The PDK used here is IHP SG13G2 with a modified .lib file: the timing, capacitance and power values were changed, while the .lef, .gds and wire RC files are unchanged. All results below are for the modified .lib, and differ from what the original PDK gives.

==> src/rtl/iwrr_pkg.sv <==
// Package shared by the IWRR weight tracker slice.
// Holds the tracker FSM state encoding and the two arithmetic helpers used by
// both the per-requester counter and the round-end detection in the top:
//   eff_weight_of : weight 0 is treated as 1 so no requester is ever starved
//   sat_inc       : counter increment that stops at the effective weight
package iwrr_pkg;

  typedef enum logic {
    S_IDLE  = 1'b0,  // every counter is zero, no round in progress
    S_ROUND = 1'b1   // at least one grant accepted this round
  } state_t;

  function automatic int unsigned eff_weight_of(input int unsigned weight);
    return (weight == 0) ? 1 : weight;
  endfunction

  // The effective weight never exceeds 2^W-1, so stopping at it also keeps
  // the counter from wrapping.
  function automatic int unsigned sat_inc(input int unsigned cnt,
                                          input int unsigned eff_weight);
    return (cnt >= eff_weight) ? cnt : cnt + 1;
  endfunction

endpackage

==> src/rtl/iwrr_weight_tracker_if.sv <==
// Bus between the combinational priority granter side and the weight tracker.
//   request                  : raw request vector
//   weight                   : weight i at [i*W +: W]
//   grant                    : one-hot grant from the granter
//   grant_accept             : grant consumed downstream this cycle
//   request_weight_completed : requester i has used its weight this round
//   round_done               : registered 1-cycle pulse on round end
// master drives request/weight/grant/grant_accept; slave is the tracker.
interface iwrr_weight_tracker_if #(
  parameter int unsigned P_REQUESTER_NUM = 3,
  parameter int unsigned P_WEIGHT_W      = 4
);

  logic [P_REQUESTER_NUM-1:0]            request;
  logic [P_REQUESTER_NUM*P_WEIGHT_W-1:0] weight;
  logic [P_REQUESTER_NUM-1:0]            grant;
  logic                                  grant_accept;
  logic [P_REQUESTER_NUM-1:0]            request_weight_completed;
  logic                                  round_done;

  modport master (
    output request, weight, grant, grant_accept,
    input  request_weight_completed, round_done
  );

  modport slave (
    input  request, weight, grant, grant_accept,
    output request_weight_completed, round_done
  );

endinterface

==> src/rtl/iwrr_weight_cnt.sv <==
// Grant counter for one requester.
//   clk, rst_n  : clock, async active-low reset
//   inc         : an accepted grant targets this requester
//   clr         : round end / abandon, wins over inc
//   eff_weight  : effective (never zero) weight for this requester
//   cnt         : grants consumed this round, stops at eff_weight
//   completed   : cnt has reached eff_weight
module iwrr_weight_cnt
  import iwrr_pkg::*;
#(
  parameter int unsigned P_WEIGHT_W = 4
) (
  input  logic                  clk,
  input  logic                  rst_n,
  input  logic                  inc,
  input  logic                  clr,
  input  logic [P_WEIGHT_W-1:0] eff_weight,
  output logic [P_WEIGHT_W-1:0] cnt,
  output logic                  completed
);

  // NOTE: state registers use non-blocking assignments so every flop samples
  // pre-edge values regardless of process evaluation order.
  always_ff @(posedge clk or negedge rst_n) begin
    if (!rst_n) begin
      cnt <= '0;
    end else if (clr) begin
      cnt <= '0;
    end else if (inc) begin
      // A completed requester granted alone holds at its weight.
      cnt <= P_WEIGHT_W'(sat_inc(32'(cnt), 32'(eff_weight)));
    end
  end

  assign completed = (cnt >= eff_weight);

endmodule

==> src/rtl/iwrr_weight_tracker.sv <==
// Sequential credit stage of the IWRR arbiter.
// Counts accepted grants per requester against programmable weights, feeds
// request_weight_completed back to the granter with zero latency, and clears
// all counters when every still-requesting requester has used its weight.
//   clk, rst_n : clock, async active-low reset
//   bus        : iwrr_weight_tracker_if slave (request, weight, grant,
//                grant_accept in; request_weight_completed, round_done out)
// Optional feature macro IWRR_WEIGHT_LATCH_EN: when defined, weights are
// snapshotted on the first accepted grant of a round and held for that
// round; when undefined, the live weights are used every cycle.
module iwrr_weight_tracker
  import iwrr_pkg::*;
#(
  parameter int unsigned P_REQUESTER_NUM = 3,
  parameter int unsigned P_WEIGHT_W      = 4
) (
  input logic                  clk,
  input logic                  rst_n,
  iwrr_weight_tracker_if.slave bus
);

  localparam int unsigned N = P_REQUESTER_NUM;
  localparam int unsigned W = P_WEIGHT_W;

  state_t              state, state_next;
  logic                acc, end_cond, clr, round_done_q;
  logic [N*W-1:0]      weight_src;
  logic [N-1:0][W-1:0] eff_weight, cnt, cnt_inc;
  logic [N-1:0]        covered, inc, completed;

  // A multi-hot grant is illegal; counting nothing keeps the counters sane.
  assign acc = bus.grant_accept & $onehot(bus.grant);

`ifdef IWRR_WEIGHT_LATCH_EN
  logic [N*W-1:0] wlat;

  // NOTE: every flop, including data-only ones like this snapshot, gets a
  // reset value so nothing is X after reset.
  always_ff @(posedge clk or negedge rst_n) begin
    if (!rst_n) begin
      wlat <= '0;
    end else if (state == S_IDLE && acc) begin
      wlat <= bus.weight;
    end
  end

  assign weight_src = (state == S_ROUND) ? wlat : bus.weight;
`else
  assign weight_src = bus.weight;
`endif

  // Post-increment view of each counter, used to see whether this very
  // accept closes the round.
  always_comb begin
    for (int i = 0; i < N; i++) begin
      eff_weight[i] = W'(eff_weight_of(32'(weight_src[i*W +: W])));
      cnt_inc[i]    = bus.grant[i] ? W'(sat_inc(32'(cnt[i]), 32'(eff_weight[i])))
                                   : cnt[i];
      covered[i]    = ~bus.request[i] | (cnt_inc[i] >= eff_weight[i]);
    end
  end

  assign end_cond = acc & (&covered);
  assign inc      = {N{acc}} & bus.grant;

  for (genvar g = 0; g < N; g++) begin : g_cnt
    iwrr_weight_cnt #(
      .P_WEIGHT_W (W)
    ) u_cnt (
      .clk        (clk),
      .rst_n      (rst_n),
      .inc        (inc[g]),
      .clr        (clr),
      .eff_weight (eff_weight[g]),
      .cnt        (cnt[g]),
      .completed  (completed[g])
    );
  end

  always_ff @(posedge clk or negedge rst_n) begin
    if (!rst_n) begin
      state        <= S_IDLE;
      round_done_q <= 1'b0;
    end else begin
      state        <= state_next;
      round_done_q <= end_cond;
    end
  end

  // NOTE: defaults first so every path assigns every output and no latch
  // is inferred.
  always_comb begin
    state_next = state;
    clr        = 1'b0;
    case (state)
      S_IDLE: begin
        // A round finishing on its very first accept stays idle.
        if (end_cond) begin
          clr = 1'b1;
        end else if (acc) begin
          state_next = S_ROUND;
        end
      end
      S_ROUND: begin
        // With nobody requesting the round is abandoned without a pulse.
        if (end_cond || bus.request == '0) begin
          clr        = 1'b1;
          state_next = S_IDLE;
        end
      end
      default: state_next = S_IDLE;
    endcase
  end

  assign bus.request_weight_completed = completed;
  assign bus.round_done               = round_done_q;

  a_grant_onehot : assert property (@(posedge clk) disable iff (!rst_n)
    bus.grant_accept |-> $onehot(bus.grant));

endmodule

==> src/flat_wrapper.sv <==
// flat-port wrapper written by rule: the top's interface ports become plain ports
module iwrr_weight_tracker_flat import iwrr_pkg::*;
#(
  parameter int unsigned P_REQUESTER_NUM = 3,
  parameter int unsigned P_WEIGHT_W      = 4
)
  (clk, rst_n, bus_request, bus_weight, bus_grant, bus_grant_accept, bus_request_weight_completed, bus_round_done);
  iwrr_weight_tracker_if #(.P_REQUESTER_NUM(P_REQUESTER_NUM), .P_WEIGHT_W(P_WEIGHT_W)) bus_i ();
  input logic clk;
  input logic rst_n;
  input wire logic [$bits(bus_i.request)-1:0] bus_request;
  input wire logic [$bits(bus_i.weight)-1:0] bus_weight;
  input wire logic [$bits(bus_i.grant)-1:0] bus_grant;
  input wire logic [$bits(bus_i.grant_accept)-1:0] bus_grant_accept;
  output wire logic [$bits(bus_i.request_weight_completed)-1:0] bus_request_weight_completed;
  output wire logic [$bits(bus_i.round_done)-1:0] bus_round_done;
  assign bus_i.request = bus_request;
  assign bus_i.weight = bus_weight;
  assign bus_i.grant = bus_grant;
  assign bus_i.grant_accept = bus_grant_accept;
  assign bus_request_weight_completed = bus_i.request_weight_completed;
  assign bus_round_done = bus_i.round_done;
  iwrr_weight_tracker #(.P_REQUESTER_NUM(P_REQUESTER_NUM), .P_WEIGHT_W(P_WEIGHT_W)) u_core (.clk(clk), .rst_n(rst_n), .bus(bus_i));
endmodule
==> config.mk <==
export PLATFORM = ihp-sg13g2
export DESIGN_NAME = iwrr_weight_tracker_flat
export DESIGN_NICKNAME = d
export VERILOG_FILES = /design/src/rtl/iwrr_pkg.sv /design/src/rtl/iwrr_weight_tracker_if.sv /design/src/rtl/iwrr_weight_cnt.sv /design/src/rtl/iwrr_weight_tracker.sv /design/src/flat_wrapper.sv
export SDC_FILE = /design/constraint.sdc
export NUM_CORES = 1
export LEC_CHECK = 0
export BUFFER_PORTS_ARGS = -buffer_cell sg13g2_buf_2
export CELL_PAD_IN_SITES_DETAIL_PLACEMENT = 1
export CELL_PAD_IN_SITES_GLOBAL_PLACEMENT = 1
export CORE_MARGIN = 22
export CORE_UTILIZATION = 40
export DETAILED_ROUTE_END_ITERATION = 8
export LIB_FILES = /design/modified/sg13g2_stdcell_typ_1p20V_25C.lib
export PLACE_DENSITY_LB_ADDON = 0.1
export RECOVER_POWER = 100
export SKIP_LAST_GASP = 1
export SYNTH_ARGS = -nofsm -noshare
export SYNTH_HDL_FRONTEND = slang
export SYNTH_SLANG_ARGS = --single-unit
export TNS_END_PERCENT = 50
==> constraint.sdc <==
create_clock -name clk -period 8 [get_ports clk]
set_input_delay 1.2 -clock clk [delete_from_list [all_inputs] [get_ports clk]]
set_output_delay 1.2 -clock clk [all_outputs]
set_load 0.02 [all_outputs]
==> ihp-sg13g2_excerpts/config.mk <==
# Excerpt of ihp-sg13g2/config.mk
# A value set with ?= is a default, which the design's own settings replace.
export DONT_USE_CELLS += \
sg13g2_lgcp_1 \
sg13g2_sighold \
sg13g2_slgcp_1 \
sg13g2_dfrbp_2
export IO_PLACER_V ?= Metal2
export IO_PLACER_H ?= Metal3
export MIN_ROUTING_LAYER    ?= Metal2
export MAX_ROUTING_LAYER    ?= Metal5
==> ihp-sg13g2_excerpts/tech.lef <==
# Excerpt of ihp-sg13g2/lef/sg13g2_tech.lef
LAYER Metal2
  TYPE ROUTING ;
  DIRECTION VERTICAL ;
  PITCH 0.48 ;
  WIDTH 0.20 ;
END Metal2
LAYER Metal3
  TYPE ROUTING ;
  DIRECTION HORIZONTAL ;
  PITCH 0.42 ;
  WIDTH 0.20 ;
END Metal3
LAYER Metal4
  TYPE ROUTING ;
  DIRECTION VERTICAL ;
  PITCH 0.48 ;
  WIDTH 0.20 ;
END Metal4
LAYER Metal5
  TYPE ROUTING ;
  DIRECTION HORIZONTAL ;
  PITCH 0.42 ;
  WIDTH 0.20 ;
END Metal5
# Excerpt of ihp-sg13g2/lef/sg13g2_stdcell.lef
SITE CoreSite
  CLASS CORE ;
  SIZE 0.48 BY 3.78 ;
END CoreSite
==> ihp-sg13g2_excerpts/setRC.tcl <==
# Excerpt of ihp-sg13g2/setRC.tcl
# kohm/um and pF/um, for estimates until the routed wires are extracted.
set_layer_rc -layer Metal2 -resistance 2.53519E-03 -capacitance 1.69121E-04
set_layer_rc -layer Metal3 -resistance 1.54329E-03 -capacitance 1.82832E-04
set_layer_rc -layer Metal4 -resistance 6.31424E-04 -capacitance 1.66454E-04
set_layer_rc -layer Metal5 -resistance 6.84051E-04 -capacitance 8.57431E-05
set_wire_rc -signal -resistance 2.07259E-03 -capacitance 1.73072E-04
set_wire_rc -clock -resistance 2.48603E-03 -capacitance 1.44812E-04
==> ihp-sg13g2_excerpts/modified/cells.lib <==
/* modified .lib (not the original values) */
/* An excerpt, not the whole library; the values are the modified ones that the flow read. It holds,
   for a selection of cell families, the type with the most total area after synthesis of run 1. It
   also covers part of the worst setup path after layout of run 1. Delay tables are given for some
   arcs of that path, cut to the rows and columns near its slews and loads. Where several tables fit
   an arc's edges, the slowest sets its delay; tables that set no delay on this path are left out.
   The other tables are samples, cut to their first index points. Everything else is left out. */
/* /design/modified/sg13g2_stdcell_typ_1p20V_25C.lib (modified) */
library (sg13g2_stdcell_typ_1p20V_25C) {
  delay_model : table_lookup;
  capacitive_load_unit (1,pf);
  leakage_power_unit : "1pW";
  time_unit : "1ns";
  voltage_unit : "1V";
  nom_voltage : 1.2;
  power_lut_template (POWER_7x7ds1) {
    variable_1 : input_transition_time;
    variable_2 : total_output_net_capacitance;
  }
  lu_table_template (TIMING_DELAY_7x7ds1) {
    variable_1 : input_net_transition;
    variable_2 : total_output_net_capacitance;
  }
  power_lut_template (passive_POWER_7x1ds1) {
    variable_1 : input_transition_time;
  }
  cell (sg13g2_a21oi_1) {
    area : 9.072;
    cell_leakage_power : 73.2653;
    pin (Y) {
      direction : "output";
      function : "!((A1*A2)+B1)";
      max_capacitance : 0.3;
      internal_power () {
        related_pin : "B1";
        rise_power (POWER_7x7ds1) {
          index_1 ("0.0186, 0.0966, 0.174");
          index_2 ("0.001, 0.0234");
          values ( \
            "0.00235911, 0.00282981", \
            "0.00229658, 0.00256801", \
            "0.00245858, 0.00248748" \
          );
        }
      }
    }
    pin (A1) {
      direction : "input";
      capacitance : 0.00340573;
      rise_capacitance : 0.00337409;
      fall_capacitance : 0.00343737;
    }
    pin (A2) {
      direction : "input";
      capacitance : 0.00344592;
      rise_capacitance : 0.00349828;
      fall_capacitance : 0.00339357;
    }
    pin (B1) {
      direction : "input";
      capacitance : 0.00325247;
      rise_capacitance : 0.00333214;
      fall_capacitance : 0.0031728;
    }
  }
  cell (sg13g2_a221oi_1) {
    area : 14.5152;
    pin (Y) {
      direction : "output";
      function : "!((A1*A2)+(B1*B2)+C1)";
      max_capacitance : 0.3;
      timing () {
        related_pin : "B2";
        timing_sense : negative_unate;
        timing_type : combinational;
        when : "(A1 * !A2 * B1 * !C1)";
        cell_rise (TIMING_DELAY_7x7ds1) {
          index_1 ("0.0966, 0.174");
          index_2 ("0.001, 0.0234, 0.039");
          values ( \
            "0.226203, 0.560399, 0.788792", \
            "0.261432, 0.604806, 0.833476" \
          );
        }
      }
    }
    pin (A1) {
      direction : "input";
      capacitance : 0.0033522;
      rise_capacitance : 0.00332361;
      fall_capacitance : 0.00338079;
    }
    pin (A2) {
      direction : "input";
      capacitance : 0.00339279;
      rise_capacitance : 0.00344736;
      fall_capacitance : 0.00333823;
    }
    pin (B1) {
      direction : "input";
      capacitance : 0.00330472;
      rise_capacitance : 0.00329532;
      fall_capacitance : 0.00331412;
    }
    pin (B2) {
      direction : "input";
      capacitance : 0.00341327;
      rise_capacitance : 0.00348633;
      fall_capacitance : 0.00334021;
    }
    pin (C1) {
      direction : "input";
      capacitance : 0.00322717;
      rise_capacitance : 0.00331471;
      fall_capacitance : 0.00313963;
    }
  }
  cell (sg13g2_and3_1) {
    area : 12.7008;
    cell_leakage_power : 87.9972;
    pin (X) {
      direction : "output";
      function : "(A*B*C)";
      max_capacitance : 0.3;
      timing () {
        related_pin : "A";
        timing_sense : positive_unate;
        timing_type : combinational;
        cell_rise (TIMING_DELAY_7x7ds1) {
          index_1 ("0.0186, 0.0966");
          index_2 ("0.001, 0.0234, 0.039");
          values ( \
            "0.110577, 0.203575, 0.257649", \
            "0.149691, 0.243316, 0.297745" \
          );
        }
      }
    }
    pin (A) {
      direction : "input";
      capacitance : 0.00324572;
      rise_capacitance : 0.00323661;
      fall_capacitance : 0.00325482;
    }
    pin (B) {
      direction : "input";
      capacitance : 0.00321844;
      rise_capacitance : 0.00327236;
      fall_capacitance : 0.00316453;
    }
    pin (C) {
      direction : "input";
      capacitance : 0.00322877;
      rise_capacitance : 0.00329806;
      fall_capacitance : 0.00315949;
    }
  }
  cell (sg13g2_buf_1) {
    area : 7.2576;
    pin (X) {
      direction : "output";
      function : "A";
      max_capacitance : 0.3;
      timing () {
        related_pin : "A";
        timing_sense : positive_unate;
        timing_type : combinational;
        cell_rise (TIMING_DELAY_7x7ds1) {
          index_1 ("0.0186, 0.0966, 0.174");
          index_2 ("0.001, 0.0234");
          values ( \
            "0.0979108, 0.227171", \
            "0.163459, 0.293979", \
            "0.204462, 0.336435" \
          );
        }
      }
    }
    pin (A) {
      direction : "input";
      capacitance : 0.00235393;
      rise_capacitance : 0.00238444;
      fall_capacitance : 0.00232341;
    }
  }
  cell (sg13g2_buf_8) {
    area : 23.5872;
    cell_leakage_power : 671.909;
    pin (X) {
      direction : "output";
      function : "A";
      max_capacitance : 2.4;
    }
    pin (A) {
      direction : "input";
      capacitance : 0.00890841;
      rise_capacitance : 0.0090572;
      fall_capacitance : 0.00875963;
    }
  }
  cell (sg13g2_dfrbpq_1) {
    area : 48.9888;
    cell_leakage_power : 275.679;
    pin (Q) {
      direction : "output";
      function : "IQ";
      max_capacitance : 0.3;
      timing () {
        related_pin : "CLK";
        timing_sense : non_unate;
        timing_type : rising_edge;
        cell_rise (TIMING_DELAY_7x7ds1) {
          index_1 ("0.0186, 0.0966, 0.174");
          index_2 ("0.001, 0.0234");
          values ( \
            "0.17038, 0.241496", \
            "0.211332, 0.283075", \
            "0.239312, 0.310923" \
          );
        }
      }
    }
    pin (CLK) {
      direction : "input";
      capacitance : 0.00279738;
      rise_capacitance : 0.00299904;
      fall_capacitance : 0.0025621;
      internal_power () {
        rise_power (passive_POWER_7x1ds1) {
          index_1 ("0.0186, 0.0966, 0.174");
          values ( \
            "0.0135876, 0.0131124, 0.0131449" \
          );
        }
      }
    }
    pin (D) {
      direction : "input";
      capacitance : 0.00143382;
      rise_capacitance : 0.00142363;
      fall_capacitance : 0.00144402;
    }
    pin (RESET_B) {
      direction : "input";
      capacitance : 0.00513753;
      rise_capacitance : 0.00514756;
      fall_capacitance : 0.00512916;
    }
    ff (IQ,IQN) {
      clear : "RESET_B'";
      clocked_on : "CLK";
      next_state : "D";
    }
  }
  cell (sg13g2_inv_1) {
    area : 5.4432;
    cell_leakage_power : 65.5233;
    pin (Y) {
      direction : "output";
      function : "!(A)";
      max_capacitance : 0.3;
      timing () {
        related_pin : "A";
        timing_sense : negative_unate;
        timing_type : combinational;
        cell_rise (TIMING_DELAY_7x7ds1) {
          index_1 ("0.0186, 0.0966, 0.174");
          index_2 ("0.001, 0.0234, 0.039");
          values ( \
            "0.0257059, 0.106121, 0.160171", \
            "0.0497917, 0.159224, 0.215427", \
            "0.0618241, 0.201288, 0.264046" \
          );
        }
      }
    }
    pin (A) {
      direction : "input";
      capacitance : 0.00272408;
      rise_capacitance : 0.00277324;
      fall_capacitance : 0.00267492;
    }
  }
  cell (sg13g2_nand2_1) {
    area : 7.2576;
    cell_leakage_power : 50.3723;
    pin (Y) {
      direction : "output";
      function : "!(A*B)";
      max_capacitance : 0.3;
    }
    pin (A) {
      direction : "input";
      capacitance : 0.00320338;
      rise_capacitance : 0.00324968;
      fall_capacitance : 0.00315708;
    }
    pin (B) {
      direction : "input";
      capacitance : 0.00330571;
      rise_capacitance : 0.00343659;
      fall_capacitance : 0.00317482;
    }
  }
  cell (sg13g2_nand3_1) {
    area : 9.072;
    pin (Y) {
      direction : "output";
      function : "!(A*B*C)";
      max_capacitance : 0.3;
      timing () {
        related_pin : "B";
        timing_sense : negative_unate;
        timing_type : combinational;
        cell_fall (TIMING_DELAY_7x7ds1) {
          index_1 ("0.0966, 0.174, 0.3294");
          index_2 ("0.001, 0.0234, 0.039");
          values ( \
            "0.116572, 0.327906, 0.465306", \
            "0.141762, 0.374278, 0.514078", \
            "0.175727, 0.453535, 0.604189" \
          );
        }
      }
    }
    pin (A) {
      direction : "input";
      capacitance : 0.00319654;
      rise_capacitance : 0.00323647;
      fall_capacitance : 0.00315662;
    }
    pin (B) {
      direction : "input";
      capacitance : 0.00334053;
      rise_capacitance : 0.00345755;
      fall_capacitance : 0.00322352;
    }
    pin (C) {
      direction : "input";
      capacitance : 0.00330688;
      rise_capacitance : 0.00344128;
      fall_capacitance : 0.00317248;
    }
  }
  cell (sg13g2_nor2_1) {
    area : 7.2576;
    cell_leakage_power : 57.2172;
    pin (Y) {
      direction : "output";
      function : "!(A+B)";
      max_capacitance : 0.3;
      timing () {
        related_pin : "A";
        timing_sense : negative_unate;
        timing_type : combinational;
        cell_fall (TIMING_DELAY_7x7ds1) {
          index_1 ("0.0966, 0.174");
          index_2 ("0.001, 0.0234");
          values ( \
            "0.0694395, 0.166383", \
            "0.0897924, 0.214171" \
          );
        }
      }
    }
    pin (A) {
      direction : "input";
      capacitance : 0.00288865;
      rise_capacitance : 0.00286157;
      fall_capacitance : 0.00291572;
    }
    pin (B) {
      direction : "input";
      capacitance : 0.00277311;
      rise_capacitance : 0.00284313;
      fall_capacitance : 0.00270307;
    }
  }
  cell (sg13g2_o21ai_1) {
    area : 9.072;
    cell_leakage_power : 78.5168;
    pin (Y) {
      direction : "output";
      function : "!((A1+A2)*B1)";
      max_capacitance : 0.3;
      timing () {
        related_pin : "A2";
        timing_sense : negative_unate;
        timing_type : combinational;
        cell_rise (TIMING_DELAY_7x7ds1) {
          index_1 ("0.0186, 0.0966, 0.174");
          index_2 ("0.001, 0.0234");
          values ( \
            "0.0760289, 0.281273", \
            "0.114267, 0.32759", \
            "0.141105, 0.372834" \
          );
        }
      }
    }
    pin (A1) {
      direction : "input";
      capacitance : 0.00330412;
      rise_capacitance : 0.0033949;
      fall_capacitance : 0.00321334;
    }
    pin (A2) {
      direction : "input";
      capacitance : 0.00327379;
      rise_capacitance : 0.00345699;
      fall_capacitance : 0.00309059;
    }
    pin (B1) {
      direction : "input";
      capacitance : 0.00314544;
      rise_capacitance : 0.00323363;
      fall_capacitance : 0.00305725;
    }
  }
  cell (sg13g2_or2_1) {
    area : 9.072;
    cell_leakage_power : 59.7454;
    pin (X) {
      direction : "output";
      function : "(A+B)";
      max_capacitance : 0.3;
      timing () {
        related_pin : "B";
        timing_sense : positive_unate;
        timing_type : combinational;
        cell_rise (TIMING_DELAY_7x7ds1) {
          index_1 ("0.174, 0.3294, 0.6408");
          index_2 ("0.001, 0.0234, 0.039");
          values ( \
            "0.174625, 0.283432, 0.353594", \
            "0.222624, 0.337052, 0.406868", \
            "0.288101, 0.415156, 0.484404" \
          );
        }
      }
    }
    pin (A) {
      direction : "input";
      capacitance : 0.00244406;
      rise_capacitance : 0.00243471;
      fall_capacitance : 0.00245341;
    }
    pin (B) {
      direction : "input";
      capacitance : 0.00227415;
      rise_capacitance : 0.00232547;
      fall_capacitance : 0.00222282;
    }
  }
  cell (sg13g2_xnor2_1) {
    area : 14.5152;
    cell_leakage_power : 109.07;
    pin (Y) {
      direction : "output";
      function : "!(A^B)";
      max_capacitance : 0.3;
      timing () {
        related_pin : "A";
        timing_sense : non_unate;
        timing_type : combinational;
        cell_rise (TIMING_DELAY_7x7ds1) {
          index_1 ("0.0186, 0.0966, 0.174");
          index_2 ("0.001, 0.0234");
          values ( \
            "0.0913854, 0.313177", \
            "0.137656, 0.367219", \
            "0.166399, 0.413897" \
          );
        }
      }
      internal_power () {
        related_pin : "B";
        rise_power (POWER_7x7ds1) {
          index_1 ("0.0186, 0.0966, 0.174");
          index_2 ("0.001, 0.0234, 0.039");
          values ( \
            "0.00588645, 0.00586198, 0.00572844", \
            "0.00563693, 0.00575359, 0.00572524", \
            "0.00564106, 0.0057639, 0.00572321" \
          );
        }
      }
    }
    pin (A) {
      direction : "input";
      capacitance : 0.00607153;
      rise_capacitance : 0.00610738;
      fall_capacitance : 0.00603569;
    }
    pin (B) {
      direction : "input";
      capacitance : 0.00549537;
      rise_capacitance : 0.00551838;
      fall_capacitance : 0.00547237;
    }
  }
}
Results with the modified .lib:
---- The excerpt's cells in the synthesized netlist of run 1 ----
instances and area
  cell              count  area of all instances (um2)
  dfrbpq_1          14     685.8
  a21oi_1           25     226.8
  xnor2_1           10     145.2
  nand2_1           17     123.4
  o21ai_1           12     108.9
  nor2_1            13     94.3
  a221oi_1          6      87.1
  inv_1             12     65.3
  and3_1            4      50.8
  buf_8             2      47.2
  or2_1             5      45.4
  nand3_1           3      27.2
  buf_1             3      21.8
  other types (14)  60     642.1
  all cells         186    2371.3

---- Worst setup path after layout of run 1, arc by arc ----
Extracted parasitics: loads include the wires, and delays are computed at the effective capacitance, not at the whole load.
start of the path
  path type ............................... input-to-output
  input arrival ........................... 1.2000 ns
arcs
  cell      pins     transitions   wire delay to the input (ns)  slew at the input (ns)  fanout  load (pF)  cell delay (ns)
  buf_2     A to X   rise to rise  0.0000                        0.0001                  7       0.0332     0.1895
  nor2_1    A to Y   rise to fall  0.0004                        0.1500                  1       0.0056     0.1072
  o21ai_1   A2 to Y  fall to rise  0.0000                        0.0689                  2       0.0096     0.1818
  nand3_1   B to Y   rise to fall  0.0001                        0.1691                  1       0.0059     0.1909
  a221oi_1  B2 to Y  fall to rise  0.0001                        0.1383                  4       0.0168     0.4840
  or2_1     B to X   rise to rise  0.0001                        0.4623                  1       0.0043     0.2682
  buf_1     A to X   rise to rise  0.0000                        0.0692                  1       0.0220     0.2625
at the end point
  arrival time ............................ 2.8852 ns
  required time ........................... 6.8000 ns
  slack ................................... 3.9148 ns

Results with the modified .lib:
==> metrics.cfg, run 1 <==
[floorplan]
start_util = 0.408
vertical_die_dimension_um = 121
tapCellCount = 0
design.core.area_um2 = 5810
io_pins = 25
floorplan.die.width_um = 121
placement_rows = 20
die_area_um2 = 14600

[clock_tree]
root_buffer = sg13g2_buf_4
holdBufCountCts = 0
tritoncts = done
cts-resized-gates = 0
cts-buffers-inserted = 3
cts_setup_buffers = 0
clk_pin_slew_worst_paths_ns = 0.09
cts.path.max_buffers = 2
cts.htree.levels = 1
cts_num_sinks = 14
clock_latency_on_the_worst_skew_pair_ns = 0.38

[outcome]
outcome = complete, no violations

[cells_and_area]
layout.cell_area.non_filler_um2 = 2570
antennaDiodeCount = 0
area.growth.synth_to_final_pct = 8.19
design.final.nets = 234
drive_gt1_frac = 0.0995
final_core_util = 0.442

[timing]
totalNegativeSetupSlack_ns = 0
fin_skew_ns = 0.00803
timing.final.crit_share = 0.511
hold_ws_ns = 0.419
report.final.setup_viol = 0
max_freq_ghz = 0.245
relSlewSlack = 0.760
pins_over_their_fanout_limit = 0
rsz0062_at_grt = no
worst_slew_pin_slew_ns = 0.602
hold_viol_final = 0
layout_min_cycle_time_ns = 4.09
final_max_slew_viol_count = 0

[placement]
placement.io_buffers = 24
place_area_um2 = 2530
gpl.final_weighted_congestion = 0.476
post-dp-hpwl_um = 4440

[yosys]
number_of_synthesized_register_bits = 14
synthSimpleGateAreaFrac = 0.331
syn-instance-count = 186
yosys.cell_types.count = 27
mappedNetlistArea_um2 = 2370
postSynthAreaPerCell_um2 = 12.7
syn-num-nets = 207
muxShareOfSynthArea = 0
synth.yosys.warnings = 1
post_synth_xor_area_fraction = 0.0735
synth-seq-area-share = 0.289
synth-compound-area-share = 0.234
main_combinational_cell_family_by_area_after_synthesis = simple AND/OR/NAND/NOR gates

[routing]
highest_layer = Metal4
route.detailed.wl_per_inst_um = 25.2
metal4RoutedLength_um = 51
avgViaCountPerCell = 6.39
drtPass1Iterations = 4
detail_route.wirelength.metal2_um = 3050
drc = 0
detailedRoute.firstIterationViolations = 37
via_count = 1348
metal3_length_um = 2210
routed_wl_um = 5320
route.antenna.remaining_nets = 0

[power_and_ir_drop]
power_switching_mw = 0.0892
switching_share = 0.313
intPower_mw = 0.196
p_comb_frac = 0.318
clockPowerShare = 0.095
sequential_share_of_power = 0.588
worst_ir_drop_vdd_v = 0.000554
static_leakage_nw = 138
p_per_area_nw_per_um2 = 111
total_power_mw = 0.285

[worst_setup_path]
setup.worst_path.class = in2out
crit_fanout = 7
critical_path_sink_type = output pin
setup.worst_path.start_class = input pin
crit_arrival_ns = 2.89
critPathRequiredTime_ns = 6.80

[global_routing]
globalRouteTotalUtil = 0.0526
grt_pass1_wl_um = 8700
grt_antenna_before_repair = 0
grt_overflow = 0
grt_max_degree = 9
first_global_vias = 1445

[job]
timing.max_cap.violations = 0

[worst_hold_path]
hold_path_class = reg2reg

==> per-layer routing <==
| layer | GRT usage | vias to the layer above |
|---|---|---|
| Metal5 | 0 | - |
| Metal2 | 0.141 | 616 |
| Metal3 | 0.0778 | 13 |
| Metal1 | - | 719 |
| Metal4 | 0 | 0 |
==> sequential cells by signal, summed over array words and instances (netlist names) <==
name	count
u_core.g_cnt.u_cnt.cnt	12
u_core.bus.round_done	1
u_core.state	1
==> power by group through the flow <==
stage          Sequential (mW)  Combinational, mW  Clock, mW
2_1_floorplan            0.165             0.0760          0
3_3_place_gp             0.169             0.0881          0
3_5_place_dp             0.171             0.0910          0
4_1_cts                  0.167             0.0919     0.0275
5_1_grt                  0.169              0.105     0.0296
6_report                 0.167             0.0906     0.0270
==> cells by family (layout without fill, tap and decap cells) <==
group                     Yosys count  in the layout
AOI/OAI and AO/OA                  54             54
xor gates and xnor gates           12             12
buffers and inverters              21             46
DFF                                14             14
and+or+nand+nor                    85             85
==> layout by cell type, fill, tap and decap left out <==
cell type,n
sg13g2_a21o_1,7
sg13g2_a21oi_1,25
sg13g2_a221oi_1,6
sg13g2_a22oi_1,4
sg13g2_and2_1,4
sg13g2_and3_1,4
sg13g2_and4_1,1
sg13g2_buf_1,14
sg13g2_buf_2,17
sg13g2_buf_4,3
sg13g2_dfrbpq_1,14
sg13g2_inv_1,12
sg13g2_nand2_1,17
sg13g2_nand2b_1,8
sg13g2_nand3_1,3
sg13g2_nand3b_1,1
sg13g2_nand4_1,6
sg13g2_nor2_1,13
sg13g2_nor2b_1,8
sg13g2_nor3_1,5
sg13g2_nor4_1,6
sg13g2_o21ai_1,12
sg13g2_or2_1,5
sg13g2_or4_1,3
sg13g2_or4_2,1
sg13g2_xnor2_1,10
sg13g2_xor2_1,2
==> cell usage after synthesis <==
cell type | number | area, um^2
sg13g2_a21oi_1 | 25 | 227
sg13g2_nand2_1 | 17 | 123
sg13g2_dfrbpq_1 | 14 | 686
sg13g2_nor2_1 | 13 | 94.3
sg13g2_inv_1 | 12 | 65.3
sg13g2_o21ai_1 | 12 | 109
sg13g2_xnor2_1 | 10 | 145
sg13g2_nand2b_1 | 8 | 72.6
sg13g2_nor2b_1 | 8 | 72.6
sg13g2_a21o_1 | 7 | 88.9
sg13g2_a221oi_1 | 6 | 87.1
sg13g2_nand4_1 | 6 | 65.3
sg13g2_nor4_1 | 6 | 65.3
sg13g2_nor3_1 | 5 | 45.4
sg13g2_or2_1 | 5 | 45.4
sg13g2_a22oi_1 | 4 | 43.4
sg13g2_and2_1 | 4 | 36.3
sg13g2_and3_1 | 4 | 50.8
sg13g2_buf_2 | 4 | 36.3
sg13g2_buf_1 | 3 | 21.8
sg13g2_nand3_1 | 3 | 27.2
sg13g2_or4_1 | 3 | 43.5
sg13g2_buf_8 | 2 | 47.2
sg13g2_xor2_1 | 2 | 29.0
sg13g2_and4_1 | 1 | 14.5
sg13g2_nand3b_1 | 1 | 12.7
sg13g2_or4_2 | 1 | 16.3
==> path summary, 6_finish.rpt <==
path                                                               start                                        to  slack [ns]  cells past startpoint
worst min-delay path                              u_core.state$_DFF_PN0_                    u_core.state$_DFF_PN0_        0.42                      2
worst max-delay path                                       bus_weight[7]           bus_request_weight_completed[1]        3.91                      7
worst min register to register                    u_core.state$_DFF_PN0_                    u_core.state$_DFF_PN0_        0.42                      2
max in group asynchronous                                          rst_n  u_core.g_cnt[1].u_cnt.cnt[3]$_DFFE_PN0P_        6.01                      2
min in group asynchronous                                          rst_n  u_core.g_cnt[0].u_cnt.cnt[1]$_DFFE_PN0P_        1.36                      1
worst max register to register  u_core.g_cnt[0].u_cnt.cnt[1]$_DFFE_PN0P_  u_core.g_cnt[1].u_cnt.cnt[3]$_DFFE_PN0P_        4.65                      9
==> area by class of cell <==
| class | count | area (um^2) |
|---|---|---|
| Clock buffer | 3 | 43.5 |
| Timing Repair Buffer | 31 | 256 |
| Sequential cell | 14 | 686 |
| Inverter | 12 | 65.3 |
| Multi-Input combinational cell | 151 | 1520 |
| Fill cell | 460 | 3240 |
==> through the flow <==
| stage | cells | setup slack [ns] |
|---|---|---|
| after detailed placement | 208 | 3.80 |
| after floorplan | 186 | 4.37 |
| after global placement | 208 | 3.90 |
| after CTS | 211 | 3.98 |
| after global routing | 211 | 3.73 |
| final | 211 | 3.91 |
==> worst max-delay path, stage by stage <==
cell	delay (ns)
sg13g2_buf_2	0.19
sg13g2_nor2_1	0.11
sg13g2_o21ai_1	0.18
sg13g2_nand3_1	0.19
sg13g2_a221oi_1	0.48
sg13g2_or2_1	0.27
sg13g2_buf_1	0.26
Note: power is estimated with default switching activity, not from simulation.
==> run 2: changes to the inputs <==
Clock period 8 ns to 4.26 ns, I/O delays scaled along.
Results with the modified .lib:
==> run 2 against run 1 <==
  * First-iteration DRC count up 2.7%
  * Wire length down 2.6%
  * Combinational power up 84%
  * Sequential cell count did not move
  * Setup slack got worse by 2.9 ns
  * Critical path type is now reg2reg
==> metrics.cfg, run 2 (synthesis gave the netlist of run 1 again) <==
[outcome]
outcome = complete, no violations

[clock_tree]
root_buffer = sg13g2_buf_4
cts_setup_buffers = 0  ; unchanged
clk_pin_slew_worst_paths_ns = 0.09  ; about the same
holdBufCountCts = 0  ; unchanged
cts-buffers-inserted = 3  ; unchanged
tritoncts = done
cts-resized-gates = 0  ; unchanged
cts.htree.levels = 1  ; unchanged
clock_latency_on_the_worst_skew_pair_ns = 0.36  ; -0.02 ns
cts_num_sinks = 14  ; unchanged
cts.path.max_buffers = 2  ; unchanged

[cells_and_area]
max_reg_flops = 12  ; unchanged
drive_gt1_frac = 0.104  ; +0.00425
multi_input_area_um2 = 1520  ; unchanged
n_fill_cell = 449  ; -2.4%
final_core_util = 0.443  ; +0.00156
register_area_um2 = 686  ; unchanged
mostFrequentLayoutCell = sg13g2_a21oi_1
design.final.nets = 235  ; +0.43%
most-common-layout-cells = sg13g2_a21oi_1 (25), sg13g2_buf_2 (18), sg13g2_nand2_1 (17)
max_flop_register = u_core.g_cnt.u_cnt.cnt
area.growth.synth_to_final_pct = 8.57
antennaDiodeCount = 0  ; unchanged

[global_routing]
grt_overflow = 0  ; unchanged
grt_max_degree = 9  ; unchanged
globalRouteTotalUtil = 0.0503  ; -0.00238
grt_pass1_wl_um = 8590  ; -1.2%
grt_antenna_before_repair = 0  ; unchanged
first_global_vias = 1465  ; +1.4%

[timing]
hold_ws_ns = 0.435  ; +0.0158 ns
report.final.setup_viol = 0  ; unchanged
hold_viol_final = 0  ; unchanged
max_freq_ghz = 0.309
worst_slew_pin_slew_ns = 0.616  ; +0.0135 ns
timing.final.crit_share = 0.758
layout_min_cycle_time_ns = 3.23
rsz0062_at_grt = no
worst_setup_slack_final_ns = 1.03  ; -2.89 ns
fin_skew_ns = 0.00169  ; -0.00634 ns
totalNegativeSetupSlack_ns = 0  ; unchanged
relSlewSlack = 0.754  ; -0.00539
final_max_slew_viol_count = 0  ; unchanged
pins_over_their_fanout_limit = 0  ; unchanged

[power_and_ir_drop]
static_leakage_nw = 140  ; +1.2%
p_per_area_nw_per_um2 = 206  ; +86%
total_power_mw = 0.531  ; +86%
worst_ir_drop_vdd_v = 0.00131  ; +140%

[routing]
route.antenna.remaining_nets = 0  ; unchanged
detail_route.wirelength.metal2_um = 2950  ; -3.3%
metal3_length_um = 2160  ; -2.1%
routed_wl_um = 5180  ; -2.6%
route.detailed.wl_per_inst_um = 24.4  ; -3.1%
metal4RoutedLength_um = 59  ; +16%
drtPass1Iterations = 4  ; unchanged
avgViaCountPerCell = 6.34  ; -0.69%
via_count = 1345  ; -0.22%
drc = 0  ; unchanged
detailedRoute.firstIterationViolations = 38  ; +2.7%

[worst_setup_path]
r2r_setup_slack_ns = 1.03  ; -3.62 ns
setup.worst_path.start_class = register
worstReg2RegEnd = u_core.g_cnt[1].u_cnt.cnt[3]$_DFFE_PN0P_
crit_end = u_core.g_cnt[1].u_cnt.cnt[3]$_DFFE_PN0P_
crit_arrival_ns = 3.41  ; +0.52 ns
critical_path_sink_type = register
crit-reg2reg-launch = u_core.g_cnt[0].u_cnt.cnt[1]$_DFFE_PN0P_
critPathRequiredTime_ns = 4.44  ; -2.36 ns
rr_worst_depth = 9  ; unchanged
setup.worst_path.class = reg2reg
crit_fanout = 8  ; +1
worst_setup_path_startpoint = u_core.g_cnt[0].u_cnt.cnt[1]$_DFFE_PN0P_

[floorplan]
io_pins = 25  ; unchanged
floorplan.die.width_um = 121  ; unchanged
vertical_die_dimension_um = 121  ; unchanged
start_util = 0.408  ; unchanged
tapCellCount = 0  ; unchanged
design.core.area_um2 = 5810  ; unchanged
die_area_um2 = 14600  ; unchanged
placement_rows = 20  ; unchanged

[job]
timing.max_cap.violations = 0  ; unchanged

[placement]
dpl_ws_ns = 0.679  ; -3.12 ns
placement.io_buffers = 24  ; unchanged
gpl.final_weighted_congestion = 0.474  ; -0.59%
post-dp-hpwl_um = 4450  ; +0.24%

[worst_hold_path]
hold_path_class = reg2reg

## run 2: cell count changes in the layout (fill, tap and decap cells not counted)
cell,change
sg13g2_buf_2,+1
## run 2: layout make-up
type                       count  share of cell area
multi-input combinational    151               0.588
clock buffer                   3              0.0169
timing repair buffer          32               0.103
sequential                    14               0.266
inverter                      12              0.0254
## run 2: stage by stage
| stage | std cells | cell area [um^2] |
|---|---|---|
| after floorplan | 186 | 2370 |
| after global placement | 209 | 2540 |
| after detailed placement | 209 | 2540 |
| after CTS | 212 | 2590 |
| after global routing | 212 | 2570 |
| final | 212 | 2570 |
## run 2: worst min path at each step
stage | depth (start not counted) | startpoint | slack, ns | to
after CTS | 2 | u_core.state$_DFF_PN0_ | 0.44 | u_core.state$_DFF_PN0_
after detailed placement | 2 | u_core.state$_DFF_PN0_ | 0.41 | u_core.state$_DFF_PN0_
final | 2 | u_core.state$_DFF_PN0_ | 0.43 | u_core.state$_DFF_PN0_
after floorplan | 2 | u_core.state$_DFF_PN0_ | 0.36 | u_core.state$_DFF_PN0_
after global routing | 2 | u_core.state$_DFF_PN0_ | 0.48 | u_core.state$_DFF_PN0_
after global placement | 2 | u_core.state$_DFF_PN0_ | 0.42 | u_core.state$_DFF_PN0_
## run 2: power breakdown
| part | internal [mW] | total (mW) | switching [mW] |
|---|---|---|---|
| Clock | 0.0248 | 0.0488 | 0.0239 |
| Combinational | 0.0636 | 0.167 | 0.103 |
| Sequential | 0.279 | 0.315 | 0.0358 |
| Total | 0.368 | 0.531 | 0.163 |
## run 2: metal layers
metal | up-vias | share of wire | global-route usage
Metal1 | 726 | - | -
Metal2 | 595 | 0.57 | 0.137
Metal3 | 24 | 0.42 | 0.0726
Metal4 | 0 | 0.011 | 0
Metal5 | - | 0 | 0
## run 2: critical path: stages, from the launching register on
cell and delay, ns:
sg13g2_dfrbpq_1 0.32, sg13g2_buf_1 0.30, sg13g2_nor2b_1 0.09, sg13g2_or4_2 0.44, sg13g2_nand4_1 0.13, sg13g2_a221oi_1 0.19
sg13g2_or4_1 0.43, sg13g2_a22oi_1 0.38, sg13g2_buf_1 0.53, sg13g2_a22oi_1 0.24
==> run 3: changes to the inputs <==
Settings changed: CORE_UTILIZATION 40 to 39.
Clock period 4.26 ns to 2.8 ns, I/O delays scaled along.
Results with the modified .lib:
==> run 3 against run 2 <==
  * Sequential power is 54% higher
  * Register-to-register slack worse by 0.89 ns
  * Non-clock buffer count is 18 higher
  * Utilization is 3.2 points higher
==> metrics.cfg, run 3 (synthesis gave the netlist of run 1 again) <==
[outcome]
outcome = complete, no violations

[global_routing]
first_global_vias = 1499  ; +2.3%
globalRouteTotalUtil = 0.0536  ; +0.00337
grtUsagemetal2 = 0.152  ; +0.0153
grt_antenna_before_repair = 0  ; unchanged
grt_max_degree = 9  ; unchanged
global_routing_usage_on_metal3 = 0.0727  ; +0.000182
groute.layer.metal4.usage = 0  ; unchanged
grt_overflow = 0  ; unchanged
grt.busiest_layer = Metal2
grt_pass1_wl_um = 9030  ; +5.1%

[power_and_ir_drop]
total_power_mw = 0.868  ; +64%
power_switching_mw = 0.275  ; +68%
sequential_share_of_power = 0.559  ; -0.034
p_comb_frac = 0.349  ; +0.034
p_per_area_nw_per_um2 = 310  ; +51%
switching_share = 0.317  ; +0.00906
clockPowerShare = 0.092  ; about the same
intPower_mw = 0.593  ; +61%
static_leakage_nw = 135  ; -3.3%
worst_ir_drop_vdd_v = 0.00183  ; +40%

[timing]
max_freq_ghz = 0.376  ; +22%
final_max_slew_viol_count = 0  ; unchanged
worst_slew_pin_slew_ns = 0.483  ; -0.133 ns
layout_min_cycle_time_ns = 2.66  ; -0.575 ns
report.final.setup_viol = 0  ; unchanged
hold_viol_final = 0  ; unchanged
hold_ws_ns = 0.424  ; -0.0111 ns
worst_setup_slack_final_ns = 0.144  ; -0.885 ns
totalNegativeSetupSlack_ns = 0  ; unchanged
rsz0062_at_grt = yes
relSlewSlack = 0.807  ; +0.0531
fin_skew_ns = 0.00307  ; +0.00138 ns
pins_over_their_fanout_limit = 0  ; unchanged
timing.final.crit_share = 0.949  ; +0.190

[clock_tree]
tritoncts = done
cts.path.max_buffers = 2  ; unchanged
cts.htree.levels = 1  ; unchanged
cts_num_sinks = 14  ; unchanged
clk_pin_slew_worst_paths_ns = 0.10  ; about the same
holdBufCountCts = 0  ; unchanged
root_buffer = sg13g2_buf_4
cts-buffers-inserted = 3  ; unchanged
clock_latency_on_the_worst_skew_pair_ns = 0.38  ; +0.02 ns

[worst_hold_path]
holdPathStages = 2  ; unchanged
hold_path_class = reg2reg
hold_path_end = u_core.state$_DFF_PN0_
min-delay-start = u_core.state$_DFF_PN0_

[floorplan]
io_pins = 25  ; unchanged
floorplan.die.width_um = 122  ; +0.81%
design.core.area_um2 = 5880  ; +1.3%
start_util = 0.403  ; -0.00504
vertical_die_dimension_um = 122  ; +0.81%
die_area_um2 = 14900  ; +1.6%
placement_rows = 20  ; unchanged
tapCellCount = 0  ; unchanged

[routing]
drc = 0  ; unchanged
route.antenna.remaining_nets = 0  ; unchanged
routed_wl_um = 5550  ; +7.2%
drtPass1Iterations = 4  ; unchanged
via_count = 1436  ; +6.8%
detailedRoute.firstIterationViolations = 42  ; +11%
avgViaCountPerCell = 6.24  ; -1.6%
route.detailed.wl_per_inst_um = 24.1  ; -1.2%

[cells_and_area]
area.growth.synth_to_final_pct = 17.9
drive_gt1_frac = 0.174  ; +0.0701
most-common-layout-cells = sg13g2_buf_2 (24), sg13g2_buf_1 (24), sg13g2_a21oi_1 (20)
antennaDiodeCount = 0  ; unchanged
max_flop_register = u_core.g_cnt.u_cnt.cnt
design.final.nets = 253  ; +7.7%
max_reg_flops = 12  ; unchanged

[placement]
post-dp-hpwl_um = 4690  ; +5.5%
placement.io_buffers = 24  ; unchanged
gpl.final_weighted_congestion = 0.459  ; -3.2%
dpl_ws_ns = -0.238  ; -0.917 ns

[worst_setup_path]
setup.worst_path.class = reg2reg
cpMaxStageDelayCell = sg13g2_or4_2
critical_path_sink_type = register
timing.critical_path.cells = xor2_1, or4_2, nand4_1, a221oi_1, or4_1, a22oi_1, buf_2, a21oi_2
critPathRequiredTime_ns = 3.03  ; -1.41 ns
rr_worst_depth = 8  ; -1
crit_fanout = 5  ; -3
crit-reg2reg-launch = u_core.g_cnt[0].u_cnt.cnt[2]$_DFFE_PN0P_
worst_setup_path_startpoint = u_core.g_cnt[0].u_cnt.cnt[2]$_DFFE_PN0P_
setup.worst_path.start_class = register
r2r_setup_slack_ns = 0.14  ; -0.89 ns
crit_arrival_ns = 2.89  ; -0.52 ns
worstReg2RegEnd = u_core.g_cnt[0].u_cnt.cnt[3]$_DFFE_PN0P_
max_stage_delay_ns = 0.48  ; -0.05 ns

[job]
timing.max_cap.violations = 0  ; unchanged

## run 3: routing by layer
| layer | routed length (um) | vias up |
|---|---|---|
| Metal1 | - | 761 |
| Metal2 | 3330 | 654 |
| Metal3 | 2140 | 21 |
| Metal4 | 80 | 0 |
| Metal5 | 0 | - |
## run 3: worst max-delay path by stage
stage,endpoint,slack (ns),cells after the start
after floorplan,u_core.g_cnt[0].u_cnt.cnt[1]$_DFFE_PN0P_,0.18,8
after global placement,u_core.g_cnt[0].u_cnt.cnt[1]$_DFFE_PN0P_,-0.14,9
after detailed placement,u_core.g_cnt[0].u_cnt.cnt[1]$_DFFE_PN0P_,-0.24,9
after CTS,u_core.g_cnt[0].u_cnt.cnt[1]$_DFFE_PN0P_,0.05,8
after global routing,u_core.g_cnt[0].u_cnt.cnt[1]$_DFFE_PN0P_,-0.05,8
final,u_core.g_cnt[0].u_cnt.cnt[3]$_DFFE_PN0P_,0.14,8
## run 3: power groups by stage
stage	sequential, mW	combinational (mW)	clock (mW)
5_1_grt	0.494	0.341	0.0870
3_5_place_dp	0.492	0.277	0
2_1_floorplan	0.470	0.217	0
3_3_place_gp	0.491	0.263	0
4_1_cts	0.483	0.278	0.0821
6_report	0.486	0.303	0.0796
## run 3: final cells by class
type,instances,area [um^2]
repair buffers,50,439
clock buffers,3,43.5
inverters,12,65.3
multi-input cells,151,1560
fillers,454,3080
flip-flops and latches,14,689
## run 3: what timing repair did
action	4_1_cts	5_1_grt
setup endpoints to repair	0	13
resized for setup	0	16
setup buffers	0	4
## run 3: stage by stage
step	instance area [um^2]	utilization	instances
after floorplan	2370	-	186
after global placement	2660	0.452	223
after detailed placement	2660	0.452	223
after CTS	2700	0.460	226
after global routing	2800	0.476	230
final	2800	0.476	230
## run 3: critical path: cells and delay by family, from the launching register on
kind	cells	cell delay [ns]
AOI/OAI and AO/OA	3	0.66
buffers and inverters	1	0.40
DFF	1	0.25
xor gates and xnor gates	1	0.18
and+or+nand+nor	3	1.02
